==> config.mk <==
export PLATFORM = asap7
export DESIGN_NAME = pipes_sumreduce
export DESIGN_NICKNAME = d
export VERILOG_FILES = /design/src/rtl/pipes_sumreduce_pkg.sv /design/src/rtl/pipes_sumreduce_add_f32.sv /design/src/rtl/pipes_sumreduce.sv
export SDC_FILE = /design/constraint.sdc
export NUM_CORES = 2
export LEC_CHECK = 0
export ABC_AREA = 0
export BUFFER_PORTS_ARGS = -buffer_cell BUFx4_ASAP7_75t_R
export CAP_MARGIN = 15
export CORE_MARGIN = 1.5
export CORE_UTILIZATION = 40
export CORNER = TC
export DETAILED_ROUTE_END_ITERATION = 16
export GPL_TIMING_DRIVEN = 1
export PLACE_DENSITY_LB_ADDON = 0.3
export SLEW_MARGIN = 15
export SYNTH_ARGS = -nofsm -noshare
export SYNTH_HDL_FRONTEND = slang
export SYNTH_SLANG_ARGS = --single-unit
==> constraint.sdc <==
# times in ps, capacitances in fF
create_clock -name CLK -period 5490 [get_ports CLK]
set_input_delay 823.5 -clock CLK [delete_from_list [all_inputs] [get_ports CLK]]
set_output_delay 823.5 -clock CLK [all_outputs]
set_load 5 [all_outputs]
==> src/rtl/pipes_sumreduce_pkg.sv <==
// Shared definitions for the pipes_* reduction stages.
// Holds the float32 field layout, the special encodings used by the
// unsigned-magnitude adder, and the reduction FSM state encoding.
package pipes_sumreduce_pkg;

  localparam int unsigned VARWIDTH = 32;
  localparam int unsigned EXP_BITS = 8;
  localparam int unsigned MAN_BITS = 23;
  localparam int unsigned BIAS     = 127;
  // All-ones exponent (inf/NaN), derived from the bias
  localparam int unsigned EXP_MAX  = 2 * BIAS + 1;

  localparam logic [VARWIDTH-1:0] F32_ZERO = 32'h0000_0000;
  localparam logic [VARWIDTH-1:0] F32_PINF = 32'h7F80_0000;

  typedef enum logic [1:0] {
    IDLE = 2'd0,
    ACC  = 2'd1,
    DONE = 2'd2
  } state_e;

endpackage

==> src/rtl/pipes_sumreduce_add_f32.sv <==
// add_f32: combinational float32 adder for non-negative magnitudes.
// Ports:
//   a, b : float32 operands (sign bits ignored)
//   sum  : float32 result, sign always 0
// Zero-exponent operands are flushed to zero, inf/NaN operands or an
// exponent overflow give +inf, and the result is truncated toward zero.
module add_f32
  import pipes_sumreduce_pkg::*;
(
  input  logic [VARWIDTH-1:0] a,
  input  logic [VARWIDTH-1:0] b,
  output logic [VARWIDTH-1:0] sum
);

  localparam int unsigned MW = MAN_BITS + 1;  // mantissa including hidden bit

  logic [EXP_BITS-1:0] ea, eb, big_e, small_e, diff;
  logic [MW-1:0]       ma, mb, big_m, small_m, small_sh;
  logic [MW:0]         msum;
  logic [EXP_BITS:0]   e_res;
  logic [MAN_BITS-1:0] m_res;

  logic unused_signs;
  assign unused_signs = a[VARWIDTH-1] ^ b[VARWIDTH-1];

  always_comb begin
    ea = a[VARWIDTH-2 -: EXP_BITS];
    eb = b[VARWIDTH-2 -: EXP_BITS];
    ma = (ea == '0) ? '0 : {1'b1, a[MAN_BITS-1:0]};
    mb = (eb == '0) ? '0 : {1'b1, b[MAN_BITS-1:0]};

    if (ea >= eb) begin
      big_e = ea; big_m = ma; small_e = eb; small_m = mb;
    end else begin
      big_e = eb; big_m = mb; small_e = ea; small_m = ma;
    end

    diff     = big_e - small_e;
    small_sh = (diff >= EXP_BITS'(MW + 1)) ? '0 : (small_m >> diff);
    msum     = {1'b0, big_m} + {1'b0, small_sh};

    // Both operands non-negative, so the only renormalisation is a carry-out
    if (msum[MW]) begin
      e_res = {1'b0, big_e} + (EXP_BITS + 1)'(1);
      m_res = msum[MW-1:1];
    end else begin
      e_res = {1'b0, big_e};
      m_res = msum[MAN_BITS-1:0];
    end

    if ((ea == EXP_BITS'(EXP_MAX)) || (eb == EXP_BITS'(EXP_MAX)) ||
        (e_res >= (EXP_BITS + 1)'(EXP_MAX))) begin
      sum = F32_PINF;
    end else begin
      sum = {1'b0, e_res[EXP_BITS-1:0], m_res};
    end
  end

endmodule

==> src/rtl/pipes_sumreduce.sv <==
// pipes_sumreduce: serial float32 sum of a WIDTH-lane vector.
// Captures one vector per transaction, adds one lane per enabled cycle,
// then holds the sum behind a valid/ready handshake.
// Ports:
//   CLK, RST          : clock, asynchronous active-high reset
//   EN                : stage enable; all state holds while low
//   in_valid/in_ready : input vector handshake
//   vals              : packed lanes, lane k at vals[k*32 +: 32]
//   out_valid/out_ready : result handshake
//   sum               : accumulated float32 sum
//   ovf               : (only with PIPES_SUMREDUCE_OVF_EN) saturation seen
// Optional feature macro: PIPES_SUMREDUCE_OVF_EN
module pipes_sumreduce
  import pipes_sumreduce_pkg::*;
#(
  parameter int unsigned WIDTH = 16
) (
  input  logic                      CLK,
  input  logic                      RST,
  input  logic                      EN,
  input  logic                      in_valid,
  output logic                      in_ready,
  input  logic [VARWIDTH*WIDTH-1:0] vals,
  output logic                      out_valid,
  input  logic                      out_ready,
  output logic [VARWIDTH-1:0]       sum
`ifdef PIPES_SUMREDUCE_OVF_EN
  ,
  output logic                      ovf
`endif
);

  localparam int unsigned IDXW = (WIDTH > 1) ? $clog2(WIDTH) : 1;

  state_e              state_q, state_d;
  logic [IDXW-1:0]     idx_q, idx_d;
  logic [VARWIDTH-1:0] acc_q, acc_d;
  logic [VARWIDTH-1:0] sum_q, sum_d;
  logic [VARWIDTH-1:0] lane_q [WIDTH];
  logic [VARWIDTH-1:0] add_res;
  logic                load;

  add_f32 u_add (
    .a   (acc_q),
    .b   (lane_q[idx_q]),
    .sum (add_res)
  );

`ifdef PIPES_SUMREDUCE_OVF_EN
  logic ovf_q, ovf_d;
`endif

  always_comb begin
    state_d = state_q;
    idx_d   = idx_q;
    acc_d   = acc_q;
    sum_d   = sum_q;
    load    = 1'b0;
`ifdef PIPES_SUMREDUCE_OVF_EN
    ovf_d   = ovf_q;
`endif
    if (EN) begin
      unique case (state_q)
        IDLE: begin
          if (in_valid) begin
            load    = 1'b1;
            acc_d   = F32_ZERO;
            idx_d   = '0;
            state_d = ACC;
`ifdef PIPES_SUMREDUCE_OVF_EN
            ovf_d   = 1'b0;
`endif
          end
        end
        ACC: begin
          acc_d = add_res;
          idx_d = idx_q + IDXW'(1);
`ifdef PIPES_SUMREDUCE_OVF_EN
          // +inf only arises from an inf/NaN lane or exponent overflow
          ovf_d = ovf_q | (add_res == F32_PINF);
`endif
          if (idx_q == IDXW'(WIDTH - 1)) begin
            idx_d   = '0;
            sum_d   = add_res;
            state_d = DONE;
          end
        end
        DONE: begin
          if (out_ready) state_d = IDLE;
        end
        default: state_d = IDLE;
      endcase
    end
  end

  always_ff @(posedge CLK or posedge RST) begin
    if (RST) begin
      state_q <= IDLE;
      idx_q   <= '0;
      acc_q   <= F32_ZERO;
      sum_q   <= F32_ZERO;
      for (int k = 0; k < int'(WIDTH); k++) lane_q[k] <= F32_ZERO;
`ifdef PIPES_SUMREDUCE_OVF_EN
      ovf_q   <= 1'b0;
`endif
    end else begin
      state_q <= state_d;
      idx_q   <= idx_d;
      acc_q   <= acc_d;
      sum_q   <= sum_d;
      if (load) begin
        for (int k = 0; k < int'(WIDTH); k++) lane_q[k] <= vals[k*VARWIDTH +: VARWIDTH];
      end
`ifdef PIPES_SUMREDUCE_OVF_EN
      ovf_q   <= ovf_d;
`endif
    end
  end

  assign in_ready  = (state_q == IDLE) && !RST;
  assign out_valid = (state_q == DONE);
  assign sum       = sum_q;
`ifdef PIPES_SUMREDUCE_OVF_EN
  assign ovf       = ovf_q;
`endif

endmodule

# Word-level counts from Yosys, hierarchy flattened
# Index checks and enable logic that the tools add are counted.
dict set report classes {
  n_reduce_logical 11
  addsub 4
  bitwise 1
  shifts 1
  eq_ne 8
  n_mux 25
  order_cmp 4
}
# cell count
set ops {}
lappend ops {{binary-select mux 32 bit (select 4 bit)} 1}
lappend ops {{two-way mux 31 bit} 4}
lappend ops {{two-way mux 24 bit} 5}
lappend ops {{case mux 31 bit (2 select lines)} 1}
lappend ops {{adder 24 x 24 -> 25 bit} 1}
lappend ops {{right shift 24 x 8 -> 24 bit} 1}
lappend ops {{two-way mux 23 bit} 1}
lappend ops {{equality test 8 bit (second input constant)} 2}
lappend ops {{zero test 8 bit} 2}
lappend ops {{two-way mux 8 bit} 2}
lappend ops {{adder 8 x 1 -> 9 bit (second input constant)} 1}
lappend ops {{greater-or-equal comparator 9 x 8 -> 1 bit (second input constant)} 1}
lappend ops {{two-way mux 9 bit} 1}
lappend ops {{greater-or-equal comparator 8 x 5 -> 1 bit (second input constant)} 1}
lappend ops {{greater-or-equal comparator 8 bit} 1}
lappend ops {{two-way mux 4 bit} 2}
lappend ops {{case mux 4 bit (2 select lines)} 1}
lappend ops {{subtractor 8 bit} 1}
lappend ops {{two-way mux 2 bit} 3}
lappend ops {{case mux 2 bit (3 select lines)} 1}
lappend ops {{AND reduction 3 bit} 2}
lappend ops {{greater-or-equal comparator 5 bit (second input constant)} 1}
lappend ops {{inverter 4 -> 5 bit} 1}
lappend ops {{adder 4 x 1 -> 4 bit (second input constant)} 1}
lappend ops {{12 further kinds} 16}
dict set report word_totals {
  out_inout_bits 34
  regBits 581
  elab_cells 74
  inputBits 517
}

# Depth between registers and ports, before layout
dict set report logic_depth {
  ltp_word 15
  ltp_mapped 35
  depth_no_buf 26
}

# Hierarchy
# Synthesis repeated with hierarchy kept, for this count alone.
dict set report unflattened {
  hier_cells 3621
  hier_area_um2 518.654
}
# module cells_each n_inst seq_area_each_um2 area_each_um2
set by_module_without_submodules {}
lappend by_module_without_submodules {pipes_sumreduce 2742 1 220.625 426.640}
lappend by_module_without_submodules {add_f32 879 1 0.000 92.014}

# Worst setup path before layout
# No wires, ideal clock.
dict set report synth_timing {
  path_kind {input -> output}
  start {input port RST}
  end {output port in_ready}
  setup_slack_ps 1927.7
  arrival_time_ps 2738.8
  path_buffers 0
  t_required_ps 4666.5
  path_stages 2
  path_cell_list {INVx1 -> AND3x1}
}
dict set report synth_between {
  elab_chain_len 2
}
# item line_no
set synth_lines {}
lappend synth_lines {{from (decl)} pipes_sumreduce.sv:19} ;# input logic RST,
lappend synth_lines {{zero test 1 bit} pipes_sumreduce.sv:120} ;# assign in_ready = (state_q == IDLE) && !RST;
lappend synth_lines {{logical AND 1 bit} pipes_sumreduce.sv:120}
lappend synth_lines {{to (decl)} pipes_sumreduce.sv:22} ;# output logic in_ready,
# No other way between the ends.

# Worst setup path after layout
# Same ends and word-level chain as after synthesis.

==> out/metrics.yaml <==
status: "finished, final reports clean"
setup_viol: 0
row_count: 133
synth-seq-cells: 564
synth_cells: 3823
ys_warn_count: 1
fin_crit_ps: 1782
whs_path_depth: 1
post-route-period-util_pct: 32.47
cts_buffer_depth: 3
grt_usage_pct: 11.49
fmax_mhz: 561.0
cap_violations: 0
overflow: 0
synth_cell_type_count: 49
cts_setup_buffers: 0
synthTopCellsByArea: "DFFASRHQNx1, NAND2x1, OA21x2, OA211x2, BUFx2"
reg2reg_slack_ps: 3946
hp-start: "sum[24]"
slowest_delay_ps: 38
cts_tree: "built"
drive_gt1_share_pct: 37.83
placed_area_um2: 590.8
start_util_pct: 40.19
die_h_um: 39.05
drt_iter0_drc: 989
routed_wl_um: 15170
synthArstFlopShare_pct: 100.0
vias: 39830
hold-path-endpoint: "sum[24]"
path_depth: 4
whs_ps: 57.54
path_buf_inv: 3
cp.required_ps: 4667
regToRegStartpoint: "idx_q[0]"
worstSetupPathType: "input port to output pin"
grt_pass1_wl_um: 21550
antenna_cells: 0
core-area_um2: 1293
cp-start-kind: "input port"
syn_avg_cell_area_um2: 0.1360
portBuffers: 533
endpoint_kind: "output pin"
regToRegEndpoint: "acc_q[11]"
dieWidth_um: 39.05
dp.cells: 5001
ant_nets: 0
rr_worst_depth: 30
grt_max_degree: 168
die-area_um2: 1525
drv_slew: 0
synth_common_cells: "NAND2x1, OA21x2, DFFASRHQNx1"
arrival_ps: 959
wl_per_cell_um: 2.993
cts_made_buffers: 35
nFillCells: 6705
io_pins: 551
synthesis.area_um2: 519.9
multi_input_area_um2: 270.1
stdcell_area_um2: 607.7
ys_seq_area_share_pct: 41.13
gp_congestion: 0.5911
path_common_cell: "BUFx4"
worstPathCellList: "BUFx4 > INVx4 > AND3x1 > BUFx4"
grt_pass1_vias: 34330
yosysMostFrequentCell: "NAND2x1"
crit_family: "buffers and inverters"
yosysTopAreaCell: "DFFASRHQNx1"
syn_to_final_growth_pct: 16.88
insertion_delay_ps: 101
drtPass1Iterations: 6
skew_ps: 12.25
tns_ps: 0
crit_slowest_cell: "INVx4"
post_cts_resized: 0
hp-class: "flip-flop to flip-flop"
avgViaCountPerCell: 7.856
hold_violations: 0
clock_sinks: 564
h-tree-depth: 2
fin_cells: 5070
drc: 0
rsz0062_at_grt: "no"
ff_latch_area_um2: 213.8
crit_fanout: 50
clkTransAtPathRegs_ps: 16
post-dp-hpwl_um: 11390
slew_headroom_pct: 19.58
synth_ff_type: "DFFASRHQNx1"
synth_top_area_share_pct: 41.13
nets: 5228
clock-root-buffer: "BUFx8"
hold_buffers: 0
max_slew.worst_pin.slew_ps: 257.3
## worst register-to-register path, delay by kind of cell (launching register included)
kind / cells / stage delay [ps]
AO/OA/AOI/OAI: 16 / 670
adder cells (fa/ha/maj): 2 / 51
buffers and inverters: 4 / 331
flip-flops: 1 / 101
AND/OR/NAND/NOR: 8 / 362
## registers in the layout, indices dropped and copies added (netlist names)
| signal | cells |
|---|---|
| acc_q | 31 |
| state_q | 2 |
| idx_q | 4 |
| sum | 31 |
| lane_q | 496 |
## cell usage in the layout (no fill, tap or decap), drive strengths merged, types with 13 or more instances in the layout
master	instances
AND2	114
OA21	604
AOI21	39
NOR2	64
AND4	30
OR5	24
TIEHI	564
BUF	638
AO221	16
AND3	124
OAI21	35
OR3	166
OA31	15
MAJ	17
XNOR2	43
AO211	14
DFFASRHQN	564
OA211	231
AO32	43
XOR2	13
INV	314
AOI211	14
OR4	23
OR2	55
AO21	135
AOI22	20
NAND2	752
## kinds of logic (layout without fill, tap and decap cells)
logic type                 Yosys count  after routing  synth area share, %
adders and majority gates           18             18               0.4684
AOI/OAI and AO/OA                 1205           1205                26.01
xor gates and xnor gates            56             56                1.730
and+or+nand+nor                   1376           1376                23.75
DFF                                564            564                41.13
other                                2            565              0.01683
buffers and inverters              602            953                6.907
## worst max-delay path by stage
| stage | startpoint | end | slack [ps] |
|---|---|---|---|
| 2_1_floorplan | RST | in_ready | 1928 |
| 3_3_place_gp | RST | in_ready | 3703 |
| 3_5_place_dp | RST | in_ready | 3703 |
| 4_1_cts | RST | in_ready | 3703 |
| 5_1_grt | RST | in_ready | 3705 |
| 6_report | RST | in_ready | 3708 |
## layout make-up
class                      count  area share (%)
sequential                   564           35.18
clock buffer                  57           2.241
multi-input combinational   2655           44.45
tap                          333           1.598
timing repair buffer         581           10.05
inverter                     308           2.236
tie                          565           4.067
clock inverter                 7          0.1776
## routing by layer
layer / track usage (%) / wire length, µm / vias up
M6: 0 / 13 / 0
M3: 21.63 / 6886 / 2823
M2: 25.44 / 5115 / 22240
M4: 5.864 / 2322 / 449
M1: - / - / 14310
M7: 0 / 0 / -
M5: 3.860 / 835 / 8
## per-stage QoR
stage | utilization [%] | setup slack, ps
2_1_floorplan | - | 1928
3_3_place_gp | 45.68 | 3703
3_5_place_dp | 45.68 | 3703
4_1_cts | 46.81 | 3703
5_1_grt | 46.98 | 3705
6_report | 46.98 | 3708
Power is left out: the tool's default activity adds up to more than one toggle a clock period on the data nets, which glitch-free logic cannot reach.
